--- src/rtl/sha256_msg_feeder.sv ---
// Buffers a byte-length message into 512-bit blocks and streams each block to the SHA-256 core.
// Define SHA256_FEEDER_PINGPONG_EN for two banks so loading overlaps sending.
module sha256_msg_feeder (
  input  logic        i_clk,
  input  logic        i_rst,
  input  logic        i_start,
  input  logic [13:0] i_len_bytes,
  input  logic        i_valid,
  input  logic [31:0] i_data,
  output logic        o_ready,
  input  logic        i_core_done,
  output logic        o_write,
  output logic [31:0] o_data,
  output logic [7:0]  o_N,
  output logic [8:0]  o_bit_miss,
  output logic        o_busy,
  output logic        o_msg_done,
  output logic        o_err
);

`ifdef SHA256_FEEDER_PINGPONG_EN
  localparam logic PINGPONG = 1'b1;
`else
  localparam logic PINGPONG = 1'b0;
`endif

  typedef enum logic [2:0] {IDLE, LOAD, WAIT_CORE, SEND, WAIT_BUSY} state_t;

  state_t      r_state;
  logic [31:0] r_buf [2][16];
  logic [1:0]  r_bankFull;
  logic [4:0]  r_bankNeed [2];
  logic        r_wrBank;
  logic        r_rdBank;
  logic [3:0]  r_wrIdx;
  logic [4:0]  r_sendIdx;
  logic [7:0]  r_blkLoaded;
  logic [7:0]  r_blkSent;
  logic [4:0]  r_lastNeed;
  logic [1:0]  r_lastBytes;

  logic        w_lenOk;
  logic [7:0]  w_N;
  logic [8:0]  w_bitMiss;
  logic [4:0]  w_lastNeed;
  logic        w_accept;
  logic        w_lastBlkLoad;
  logic [4:0]  w_needLoad;
  logic        w_lastWord;
  logic        w_finalAccept;
  logic        w_sendDone;
  logic        w_lastBlkSend;
  logic        w_curBufFull;
  logic [31:0] w_inWord;
  logic [3:0]  w_rdIdx;
  logic [31:0] w_sendWord;
  logic [1:0]  w_fullCnt;
  logic [2:0]  w_fullNext;
  logic [7:0]  w_loadedNext;
  logic        w_readyNext;

  // The missing-bit count is -(8*len) mod 512, so only the low length bits matter.
  assign w_lenOk    = (i_len_bytes != 14'd0) && (i_len_bytes <= 14'd16320);
  assign w_N        = i_len_bytes[13:6] + {7'd0, |i_len_bytes[5:0]};
  assign w_bitMiss  = 9'd0 - {i_len_bytes[5:0], 3'b000};
  assign w_lastNeed = (i_len_bytes[5:0] == 6'd0) ? 5'd16
                    : ({1'b0, i_len_bytes[5:2]} + {4'd0, |i_len_bytes[1:0]});

  assign w_accept      = i_valid && o_ready;
  assign w_lastBlkLoad = (r_blkLoaded == o_N - 8'd1);
  assign w_needLoad    = w_lastBlkLoad ? r_lastNeed : 5'd16;
  assign w_lastWord    = (({1'b0, r_wrIdx} + 5'd1) == w_needLoad);
  assign w_finalAccept = w_accept && w_lastWord;
  assign w_sendDone    = (r_state == SEND) && (r_sendIdx == 5'd16);
  assign w_lastBlkSend = (r_blkSent == o_N - 8'd1);
  assign w_curBufFull  = r_bankFull[r_rdBank] || (w_finalAccept && (r_wrBank == r_rdBank));

  always_comb begin
    w_inWord = i_data;
    if (w_lastBlkLoad && w_lastWord) begin
      case (r_lastBytes)
        2'd1:    w_inWord = {i_data[31:24], 24'd0};
        2'd2:    w_inWord = {i_data[31:16], 16'd0};
        2'd3:    w_inWord = {i_data[31:8], 8'd0};
        default: w_inWord = i_data;
      endcase
    end
  end

  assign w_rdIdx    = (r_state == SEND) ? r_sendIdx[3:0] : 4'd0;
  assign w_sendWord = ({1'b0, w_rdIdx} < r_bankNeed[r_rdBank]) ? r_buf[r_rdBank][w_rdIdx] : 32'd0;

  assign w_fullCnt    = {1'b0, r_bankFull[0]} + {1'b0, r_bankFull[1]};
  assign w_fullNext   = {1'b0, w_fullCnt} + {2'd0, w_finalAccept} - {2'd0, w_sendDone};
  assign w_loadedNext = r_blkLoaded + {7'd0, w_finalAccept};

  // Single bank refills only after WAIT_BUSY; two banks refill whenever one is free.
  always_comb begin
    w_readyNext = 1'b0;
    if (r_state == IDLE)
      w_readyNext = i_start && w_lenOk;
    else if (PINGPONG)
      w_readyNext = (w_fullNext < 3'd2) && (w_loadedNext < o_N);
    else
      w_readyNext = ((r_state == LOAD) && !w_finalAccept)
                 || ((r_state == WAIT_BUSY) && !i_core_done && !r_bankFull[r_rdBank]);
  end

  always_ff @(posedge i_clk) begin
    if (w_accept)
      r_buf[r_wrBank][r_wrIdx] <= w_inWord;
  end

  always_ff @(posedge i_clk or negedge i_rst) begin
    if (!i_rst) begin
      r_state       <= IDLE;
      r_bankFull    <= 2'b00;
      r_bankNeed[0] <= 5'd0;
      r_bankNeed[1] <= 5'd0;
      r_wrBank      <= 1'b0;
      r_rdBank      <= 1'b0;
      r_wrIdx       <= 4'd0;
      r_sendIdx     <= 5'd0;
      r_blkLoaded   <= 8'd0;
      r_blkSent     <= 8'd0;
      r_lastNeed    <= 5'd0;
      r_lastBytes   <= 2'd0;
      o_ready       <= 1'b0;
      o_write       <= 1'b0;
      o_data        <= 32'd0;
      o_N           <= 8'd0;
      o_bit_miss    <= 9'd0;
      o_busy        <= 1'b0;
      o_msg_done    <= 1'b0;
      o_err         <= 1'b0;
    end else begin
      o_err      <= 1'b0;
      o_msg_done <= 1'b0;
      o_ready    <= w_readyNext;

      if (w_accept)
        r_wrIdx <= w_lastWord ? 4'd0 : r_wrIdx + 4'd1;
      if (w_finalAccept) begin
        r_bankFull[r_wrBank] <= 1'b1;
        r_bankNeed[r_wrBank] <= w_needLoad;
        r_wrBank             <= r_wrBank ^ PINGPONG;
        r_blkLoaded          <= r_blkLoaded + 8'd1;
      end

      case (r_state)
        IDLE: begin
          if (i_start) begin
            if (w_lenOk) begin
              o_N         <= w_N;
              o_bit_miss  <= w_bitMiss;
              r_lastNeed  <= w_lastNeed;
              r_lastBytes <= i_len_bytes[1:0];
              r_blkLoaded <= 8'd0;
              r_blkSent   <= 8'd0;
              r_wrIdx     <= 4'd0;
              r_bankFull  <= 2'b00;
              r_wrBank    <= 1'b0;
              r_rdBank    <= 1'b0;
              o_busy      <= 1'b1;
              r_state     <= LOAD;
            end else begin
              o_err <= 1'b1;
            end
          end
        end
        LOAD: begin
          if (w_curBufFull)
            r_state <= WAIT_CORE;
        end
        WAIT_CORE: begin
          if (i_core_done) begin
            o_write   <= 1'b1;
            o_data    <= w_sendWord;
            r_sendIdx <= 5'd1;
            r_state   <= SEND;
          end
        end
        SEND: begin
          if (w_sendDone) begin
            o_write              <= 1'b0;
            o_data               <= 32'd0;
            r_sendIdx            <= 5'd0;
            r_bankFull[r_rdBank] <= 1'b0;
            r_rdBank             <= r_rdBank ^ PINGPONG;
            r_blkSent            <= r_blkSent + 8'd1;
            if (w_lastBlkSend) begin
              o_msg_done <= 1'b1;
              o_busy     <= 1'b0;
              r_state    <= IDLE;
            end else begin
              r_state <= WAIT_BUSY;
            end
          end else begin
            o_data    <= w_sendWord;
            r_sendIdx <= r_sendIdx + 5'd1;
          end
        end
        WAIT_BUSY: begin
          if (!i_core_done)
            r_state <= w_curBufFull ? WAIT_CORE : LOAD;
        end
        default: r_state <= IDLE;
      endcase
    end
  end

endmodule

--- config.mk ---
export PLATFORM = asap7
export DESIGN_NAME = sha256_msg_feeder
export DESIGN_NICKNAME = d
export VERILOG_FILES = /design/src/rtl/sha256_msg_feeder.sv
export SDC_FILE = /design/constraint.sdc
export NUM_CORES = 1
export LEC_CHECK = 0
export BUFFER_PORTS_ARGS = -buffer_cell BUFx4_ASAP7_75t_R
export CAP_MARGIN = 15
export CORE_UTILIZATION = 45
export CORNER = WC
export CTS_BUF_LIST = BUFx8_ASAP7_75t_R
export DETAILED_ROUTE_END_ITERATION = 8
export MAX_ROUTING_LAYER = M5
export PLACE_DENSITY = 0.65
export REMOVE_ABC_BUFFERS = 1
export SYNTH_ARGS = -nofsm -noshare
export SYNTH_HDL_FRONTEND = slang
export SYNTH_SLANG_ARGS = --single-unit
--- constraint.sdc ---
# times in ps, capacitances in fF
create_clock -name i_clk -period 860 [get_ports i_clk]
set_clock_uncertainty 10 [all_clocks]
set_input_delay 129 -clock i_clk [delete_from_list [all_inputs] [get_ports i_clk]]
set_output_delay 129 -clock i_clk [all_outputs]
set_load 5 [all_outputs]
# Word level (Yosys, flattened, before mapping)
# Memory sizes are Yosys's and may differ from the RTL's.
# Index checks and enable logic that the tools add are counted.
[classes]
reduce_logical = 28
order_cmp = 5
n_eq_ne = 18
bitwise_logic = 2
add_sub_neg = 9
n_mux = 61
[op_table]
columns = ["op", "n"]
rows = [
  ["512-bit two-way mux", 1],
  ["32-bit two-way mux", 6],
  ["32-bit binary-select mux with 4-bit select", 1],
  ["32-bit demux with 4-bit select", 1],
  ["24-bit one-hot mux with 3 select lines", 1],
  ["32-bit one-hot mux with 2 select lines", 1],
  ["8-bit two-way mux", 7],
  ["24-bit two-way mux", 1],
  ["4-bit two-way mux", 6],
  ["3-bit two-way mux", 7],
  ["5-bit two-way mux", 4],
  ["8-bit by 1-bit adder with 8-bit output (second input constant)", 2],
  ["8-bit == test", 2],
  ["1-bit two-way mux", 16],
  ["8-bit one-hot mux with 2 select lines", 1],
  ["3-bit one-hot mux with 5 select lines", 1],
  ["14-bit less-or-equal comparator (second input constant)", 1],
  ["2-bit inequality test (second input constant)", 7],
  ["14-bit nonzero test", 1],
  ["5-bit greater-or-equal comparator (second input constant)", 2],
  ["1-bit logical AND", 10],
  ["4-bit NOT with 5-bit output", 2],
  ["5-bit one-hot mux with 2 select lines", 1],
  ["1-bit by 9-bit subtractor with 9-bit output (first input constant)", 1],
  ["other kinds (30)", 40],
]
[totals]
input_bits = 51
mem_count = 1
out_inout_bits = 54
word_cells = 141
ram_bits = 1024
reg_bits = 96
[mem_list]
columns = ["memory", "depth", "width", "read_ports", "rd_clocked_by_memory_dff", "wr", "line", "rtl"]
rows = [
  ["r_buf", 2, 512, 1, 0, 1, "30", "logic [31:0] r_buf [2][16];"],
]

# Depth between registers and ports, before layout
# Gate-level depths: netlist of the first run.
[depth]
depth_word = 9
mapped_depth = 12
depth_no_buf = 9

# Worst setup path after synthesis of the first run
# Ideal clock, no wire load.
[synth_path]
kind = "register to register"
start = "register o_N[2]"
end = "memory r_buf[0][110] (netlist name)"
arrival_ps = 734.3
required_ps = 840.8
path_stages_with_launch = 12
period_less_slack_ps = 753.5
n_path_buf = 2
setup_ps = 9.2
path_slack_ps = 106.5
path_cell_list = "DFFASRHQNx1 > AND5x2 > AND3x4 > XNOR2x2 > AO221x1 > OA31x2 > OR4x1 > OR5x1 > BUFx6f > OA21x2 > BUFx6f > AO21x2"
[synth_between]
elab_chain_cells = 6
[synth_lines]
columns = ["element", "line", "rtl"]
rows = [
  ["start: declaration", "14", "output logic [7:0] o_N,"],
  ["start signal: assignment", "154", "o_N <= w_N;"],
  ["8-bit by 1-bit subtractor with 8-bit output (*)", "70", "assign w_lastBlkLoad = (r_blkLoaded == o_N - 8'd1);"],
  ["8-bit == test (*)", "70", ""],
  ["5-bit two-way mux", "71", "assign w_needLoad = w_lastBlkLoad ? r_lastNeed : 5'd16;"],
  ["5-bit == test", "72", "assign w_lastWord = (({1'b0, r_wrIdx} + 5'd1) == w_needLoad);"],
  ["1-bit logical AND (*)", "80", "if (w_lastBlkLoad && w_lastWord) begin"],
  ["24-bit two-way mux (*)", "80", ""],
  ["end: declaration", "30", ""],
]
# Every way passes the cells marked *; elsewhere a longest branch is shown, timed or not.

# Worst setup path in the final report of the first run
[layout_path]
start = "register o_N[0]"
end = "memory r_buf[0][118] (netlist name)"
# Same word-level chain as after synthesis.

==> metrics, run 1 <==
commonest non-fill, non-tap cells in the layout=AO21x1 (616), DFFHQNx1 (512), NOR2x1 (402); core area=952 um2; CP required=963 ps; R2R Setup Slk=29 ps; Layout area overhead=5.62%; Initial Util=0.454; First-pass DRT Iterations=5; CP Capture Type=flop; Avg WL per Cell=slightly below 3 um; H-tree Lvls=3; clock buffer count from CTS=just under 80; share of cells above drive strength 1=0.262; cts repair resizes=0; clock sinks=~600; grt total ovfl=0; endpoints failing setup=0; post-detail-place hpwl=6.04 mm; sequential fraction of the synthesis area=0.424; Yosys warnings=1; Post-Syn Area per Cell=0.132 um2; register area=about 180 um2; CTS tree=built; Die Width=33.0 um; CTS root buf=BUFx8; Max Fclk=1.20 GHz; crit path kind=reg2reg; Cell Rows=114; final RePlAce weighted congestion=0.633; ys flop type=DFFHQNx1; Slew Limit Headroom=0.0397; initial drt markers=648; fin worst setup slack=just under 30 ps; Worst-Skew Late Latency=between 100 and 150 ps; M3 wire len=a little over 5 mm; routed wire length=about 11 mm; maximum clock path buffer count=3; Die ar.=around 1100 um2; Port Buf Inserts=approximately 100; postcts setup bufs=0; FF-to-FF Start=o_N[0]$_DFFE_PN0P_; Worst Path Max Fanout=17; crit path launch type=flop; Synth Register Bits=602; status=finished clean; Post-CTS Hold Fix Bufs=0; Tmin final=831 ps; largest net degree at the start of global routing=112; DRC Markers=0; Worst-path clk slew=24 ps; Pleak=5190 nW; hold crit path type=in2async; FFs w/ async S/R, synth=0.150; max-cap viol count=0; placed cell count=3506; DR WL M4=~1.1 mm; M2 Wirelength=4.09 mm; Slew @ Worst Pin=307 ps; Layout Utilization=0.479; RSZ-0062 raised after global routing=false; Final Max Slew Viols=0; CP Data Arrival Time=933 ps; fillers=4647; via count=roughly 30000; final period utilization=0.966; reg2reg path depth=10; post-route antenna net violation count=0; worst reg2reg path endpoint=r_buf[0][118]$_DFFE_PP_; area occupied by multi-input gates=between 200 and 250 um2; cell count after synthesis=between 3000 and 4000; post-synth cell types=40; final std cells w/o fill=between 3000 and 4000; first-pass GRT wire length=15.7 mm; Total Routing Usage GR=0.150; number of diodes=0; most common cell after layout, fill and taps aside=AO21x1; post-place setup slack=around 55 ps; vias in the first global route=27500; I/O pin count=approximately 110; via/cell ratio=~8.3; P per Cell Area=7710 nW/um2; NumNets Final=3351; chip height=33.0 um; VDD IR max=about 2.7 mV; Final Hold Viols=0; Post-Syn Area=432 um2
cell usage after synthesis (35+ instances only):
master	n	area (um2)
AND2x2	200	17.5
AND3x1	128	11.2
AO21x1	616	53.9
BUFx2	317	23.1
DFFASRHQNx1	90	34.1
DFFHQNx1	512	149
INVx1	88	3.85
NAND2x1	173	15.1
NOR2x1	402	35.2
OA21x2	272	27.8
OAI21x1	35	4.08
OAI22x1	161	23.5
OR3x1	92	8.05
critical path, cell delays in order (launching register included):
cell and delay, ps:
DFFASRHQNx1 124, AND5x2 76, AND3x4 47, XNOR2x2 50, AOI221x1 44, OA211x2 75, OR4x1 82, OR3x1 69
NOR2x1 89, BUFx3 101, OAI22x1 30
logic make-up after synthesis:
logic type / synth area share
compound gates: 0.282
simple gates: 0.217
flops: 0.424
buf+inv: 0.0650
xor+xnor: 0.0108
other cells: 0.000202
fa+ha+maj: 0.000911
registers in the layout (all words and copies together) (netlist names):
name,cells
r_wrIdx,4
r_blkSent,8
r_bankFull,1
r_lastBytes,2
r_blkLoaded,8
r_state,3
r_sendIdx,5
o_bit_miss,4
o_N,8
r_lastNeed,5
o_busy,1
r_bankNeed,5
o_write,1
o_err,1
o_ready,1
r_buf,512
o_data,32
o_msg_done,1
per-layer routing:
metal,part of all wire,global-route usage,up-vias
M1,-,-,11200
M4,0.11,0.0263,212
M3,0.49,0.236,1857
M6,0,-,0
M7,0,-,-
M5,0.020,0.0196,0
M2,0.39,0.277,17100
final cells by class:
| cell class | count | area share |
|---|---|---|
| sequential | 602 | 0.402 |
| tie | 93 | 0.00891 |
| clock buffer | 92 | 0.0353 |
| clock inverter | 48 | 0.00517 |
| timing repair buffer | 175 | 0.0388 |
| tap | 286 | 0.0183 |
| multi-input combinational | 2262 | 0.483 |
| inverter | 88 | 0.00853 |
stage by stage:
| step | setup TNS, ps | hold slack (ps) | area, um2 | power, W |
|---|---|---|---|---|
| 2_1_floorplan | -161428 | 62.7 | 412 | 0.00280 |
| 3_3_place_gp | 0 | 64.8 | 438 | 0.00298 |
| 3_5_place_dp | 0 | 65.1 | 438 | 0.00300 |
| 4_1_cts | 0 | 24.0 | 457 | 0.00352 |
| 5_1_grt | 0 | 22.0 | 457 | 0.00364 |
| 6_report | 0 | 27.4 | 457 | 0.00352 |
where the power goes:
part / switching, W / internal, W
Sequential: 0.000234 / 0.00123
Clock: 0.000238 / 0.000291
Combinational: 0.000694 / 0.000825
worst max path at each step:
stage                        startpoint                 endpoint  slack [ps]  cells past startpoint
3_5_place_dp         o_N[2]$_DFFE_PN0P_  r_buf[0][342]$_DFFE_PP_          55                     10
6_report             o_N[0]$_DFFE_PN0P_  r_buf[0][118]$_DFFE_PP_          29                     10
5_1_grt              o_N[0]$_DFFE_PN0P_   r_buf[0][55]$_DFFE_PP_          11                     10
2_1_floorplan  r_sendIdx[0]$_DFFE_PN0P_   o_data[31]$_DFFE_PN0P_       -2015                      8
3_3_place_gp         o_N[0]$_DFFE_PN0P_  r_buf[0][117]$_DFFE_PP_          68                     10
4_1_cts              o_N[0]$_DFFE_PN0P_  r_buf[0][118]$_DFFE_PP_          39                     10
(Power assumes the default switching activity.)
==> run 2, diff against run 1 <==
--- a/config.mk
+++ b/config.mk
@@ -10,9 +10,11 @@
 export CORE_UTILIZATION = 45
 export CORNER = WC
 export CTS_BUF_LIST = BUFx8_ASAP7_75t_R
+export CTS_CLUSTER_DIAMETER = 30
 export DETAILED_ROUTE_END_ITERATION = 8
 export MAX_ROUTING_LAYER = M5
 export PLACE_DENSITY = 0.65
+export RECOVER_POWER = 50
 export REMOVE_ABC_BUFFERS = 1
 export SYNTH_ARGS = -nofsm -noshare
 export SYNTH_HDL_FRONTEND = slang
==> run 2 against run 1 <==
Register-to-register slack worse by 7 ps. The run now ends with max-slew violations unresolved. Routed wire length about the same. Utilization fell by 0.14 points. Critical path type unchanged. Highest routed layer unchanged.
==> metrics, run 2 (synthesized netlist as in run 1, its figures left out) <==
failing checks=max-slew violations; final RePlAce weighted congestion=0.633 (unchanged); final period utilization=0.974 (was 0.966); Port Buf Inserts=101 (unchanged); Worst Path Max Fanout=17 (unchanged); Sw Pwr=0.00117 W (about the same); Flop pwr share=0.417 (about the same); R2R Setup Slk=23 ps (was 29 ps); P per Cell Area=7740 nW/um2 (was 7710 nW/um2); Comb pwr share=0.433 (was 0.432); post-detail-place hpwl=6.04 mm (unchanged); RSZ-0062 raised after global routing=false (unchanged); Die Width=33.0 um (unchanged); Tmin final=837 ps (was 831 ps); CP Data Arrival Time=935 ps (was 933 ps); largest net degree at the start of global routing=112 (unchanged); worst stage delay on the critical path=124 ps (about the same); grt total ovfl=0 (unchanged); beginning of the worst hold path=i_core_done; number of diodes=0 (unchanged); crit path launch type=flop (unchanged); Clock power frac=0.150 (about the same); total power=0.00352 W (about the same); M2 Wirelength=4.10 mm (was 4.09 mm); Total Routing Usage GR=0.150 (unchanged); Slew @ Worst Pin=585 ps (was 307 ps); endpoints failing setup=0 (unchanged); Hold Path End=r_state[2]$_DFFE_PN0P_; crit path cell chain=AND5x2 > AND3x4 > XNOR2x2 > AOI221x1 > OA211x2 > OR4x1 > OR3x1 > NOR2x1 > BUFx3 > OAI22x1 (unchanged); status=complete, but fails checks (was finished clean); CP bufs+invs=1 (unchanged); post-route antenna net violation count=0 (unchanged); final std cells w/o fill=3646 (unchanged); First-pass DRT Iterations=5 (unchanged); Post-CTS Hold Fix Bufs=0 (unchanged); internal power=0.00235 W (about the same); Hold Path Depth=2; NumNets Final=3351 (unchanged); Die ar.=1090 um2 (unchanged); placed cell count=3506 (unchanged); Slew Limit Headroom=-0.827 (was 0.0397); DRC Markers=0 (unchanged); CTS root buf=BUFx8 (unchanged); reg2reg path depth=10 (unchanged); most common cell after layout, fill and taps aside=AO21x1 (unchanged); cts repair resizes=0 (unchanged); Max Fclk=1.19 GHz (was 1.20 GHz); chip height=33.0 um (unchanged); clock sinks=602 (unchanged); max-cap viol count=0 (unchanged); FF-to-FF Start=o_N[0]$_DFFE_PN0P_ (unchanged); core area=952 um2 (unchanged); share of cells above drive strength 1=0.262 (unchanged); highest metal layer with signal wires=M5 (unchanged); Initial Util=0.454 (unchanged); commonest non-fill, non-tap cells in the layout=AO21x1 (616), DFFHQNx1 (512), NOR2x1 (402) (unchanged); slowest CP cell=DFFASRHQNx1 (unchanged); I/O pin count=105 (unchanged); via/cell ratio=8.30 (was 8.32); Biggest register=r_buf (unchanged); H-tree Lvls=3 (unchanged); via count=30300 (about the same); delay-heaviest family, CP=simple AND/OR/NAND/NOR gates (unchanged); vias in the first global route=27500 (unchanged); TNS Setup=0 ps (unchanged); CTS tree=built (unchanged); VDD IR max=2.69 mV (about the same); max reg flops=512 (unchanged); CP Capture Type=flop (unchanged); hold crit path type=in2reg (was in2async); switching share of power=0.331 (about the same); Final Hold Viols=0 (unchanged); crit path kind=reg2reg (unchanged); Worst-Skew Late Latency=133 ps (about the same); Worst-path clk slew=24 ps (about the same); Final Max Slew Viols=536 (was 0); fillers=4667 (was 4647); Cell Rows=114 (unchanged); worst reg2reg path endpoint=r_buf[0][406]$_DFFE_PP_ (was r_buf[0][118]$_DFFE_PP_); Top Registers=r_buf x512, o_data x32 (unchanged); Pleak=5120 nW (was 5190 nW); first-pass GRT wire length=15.7 mm (unchanged); Layout area overhead=5.32% (was 5.62%); M3 wire len=5.13 mm (about the same); Avg WL per Cell=2.89 um (about the same); postcts setup bufs=0 (unchanged); CP required=957 ps (was 963 ps); initial drt markers=618 (was 648); maximum clock path buffer count=3 (unchanged); clock buffer count from CTS=78 (unchanged); DR WL M4=1.12 mm (about the same); routed wire length=10.5 mm (was 10.6 mm)
run 2: how the worst max path moves through the flow:
stage                             startpoint                 endpoint  depth (start not counted)
detailed placement        o_N[2]$_DFFE_PN0P_  r_buf[0][342]$_DFFE_PP_                         10
finish                    o_N[0]$_DFFE_PN0P_  r_buf[0][406]$_DFFE_PP_                         10
floorplan           r_sendIdx[0]$_DFFE_PN0P_   o_data[31]$_DFFE_PN0P_                          8
global route              o_N[0]$_DFFE_PN0P_  r_buf[0][342]$_DFFE_PP_                         10
global placement          o_N[0]$_DFFE_PN0P_  r_buf[0][117]$_DFFE_PP_                         10
CTS                       o_N[0]$_DFFE_PN0P_  r_buf[0][118]$_DFFE_PP_                         10
run 2: power by group through the flow:
| stage | clock network, W | registers, W | logic (W) |
|---|---|---|---|
| after floorplan | 0 | 0.00151 | 0.00129 |
| after global placement | 0 | 0.00148 | 0.00150 |
| after detailed placement | 0 | 0.00149 | 0.00151 |
| after CTS | 0.000533 | 0.00147 | 0.00152 |
| after global routing | 0.000558 | 0.00149 | 0.00159 |
| final | 0.000529 | 0.00147 | 0.00152 |
run 2: layout make-up:
class | instances | area, um2 | share of cell area
Clock buffer | 92 | 16.1 | 0.0354
Clock inverter | 48 | 2.36 | 0.00519
Inverter | 88 | 3.89 | 0.00855
Multi-Input combinational cell | 2262 | 220 | 0.484
Sequential cell | 602 | 183 | 0.403
Tap cell | 286 | 8.34 | 0.0183
Tie cell | 93 | 4.07 | 0.00894
Timing Repair Buffer | 175 | 16.7 | 0.0366
run 2: metrics by stage:
step | area (um2) | setup WS, ps | util | hold slack, ps
3_5_place_dp | 438 | 54.8 | 0.460 | 65.1
2_1_floorplan | 412 | -2015 | - | 62.7
3_3_place_gp | 438 | 67.8 | 0.460 | 64.8
6_report | 455 | 22.6 | 0.478 | 39.9
5_1_grt | 455 | 8.24 | 0.478 | 29.0
4_1_cts | 457 | 39.2 | 0.479 | 24.0
run 2: layer usage:
| layer | global-route usage | up-vias |
|---|---|---|
| M7 | - | - |
| M6 | - | 0 |
| M5 | 0.0196 | 0 |
| M4 | 0.0263 | 199 |
| M3 | 0.236 | 1836 |
| M2 | 0.277 | 17000 |
| M1 | - | 11200 |
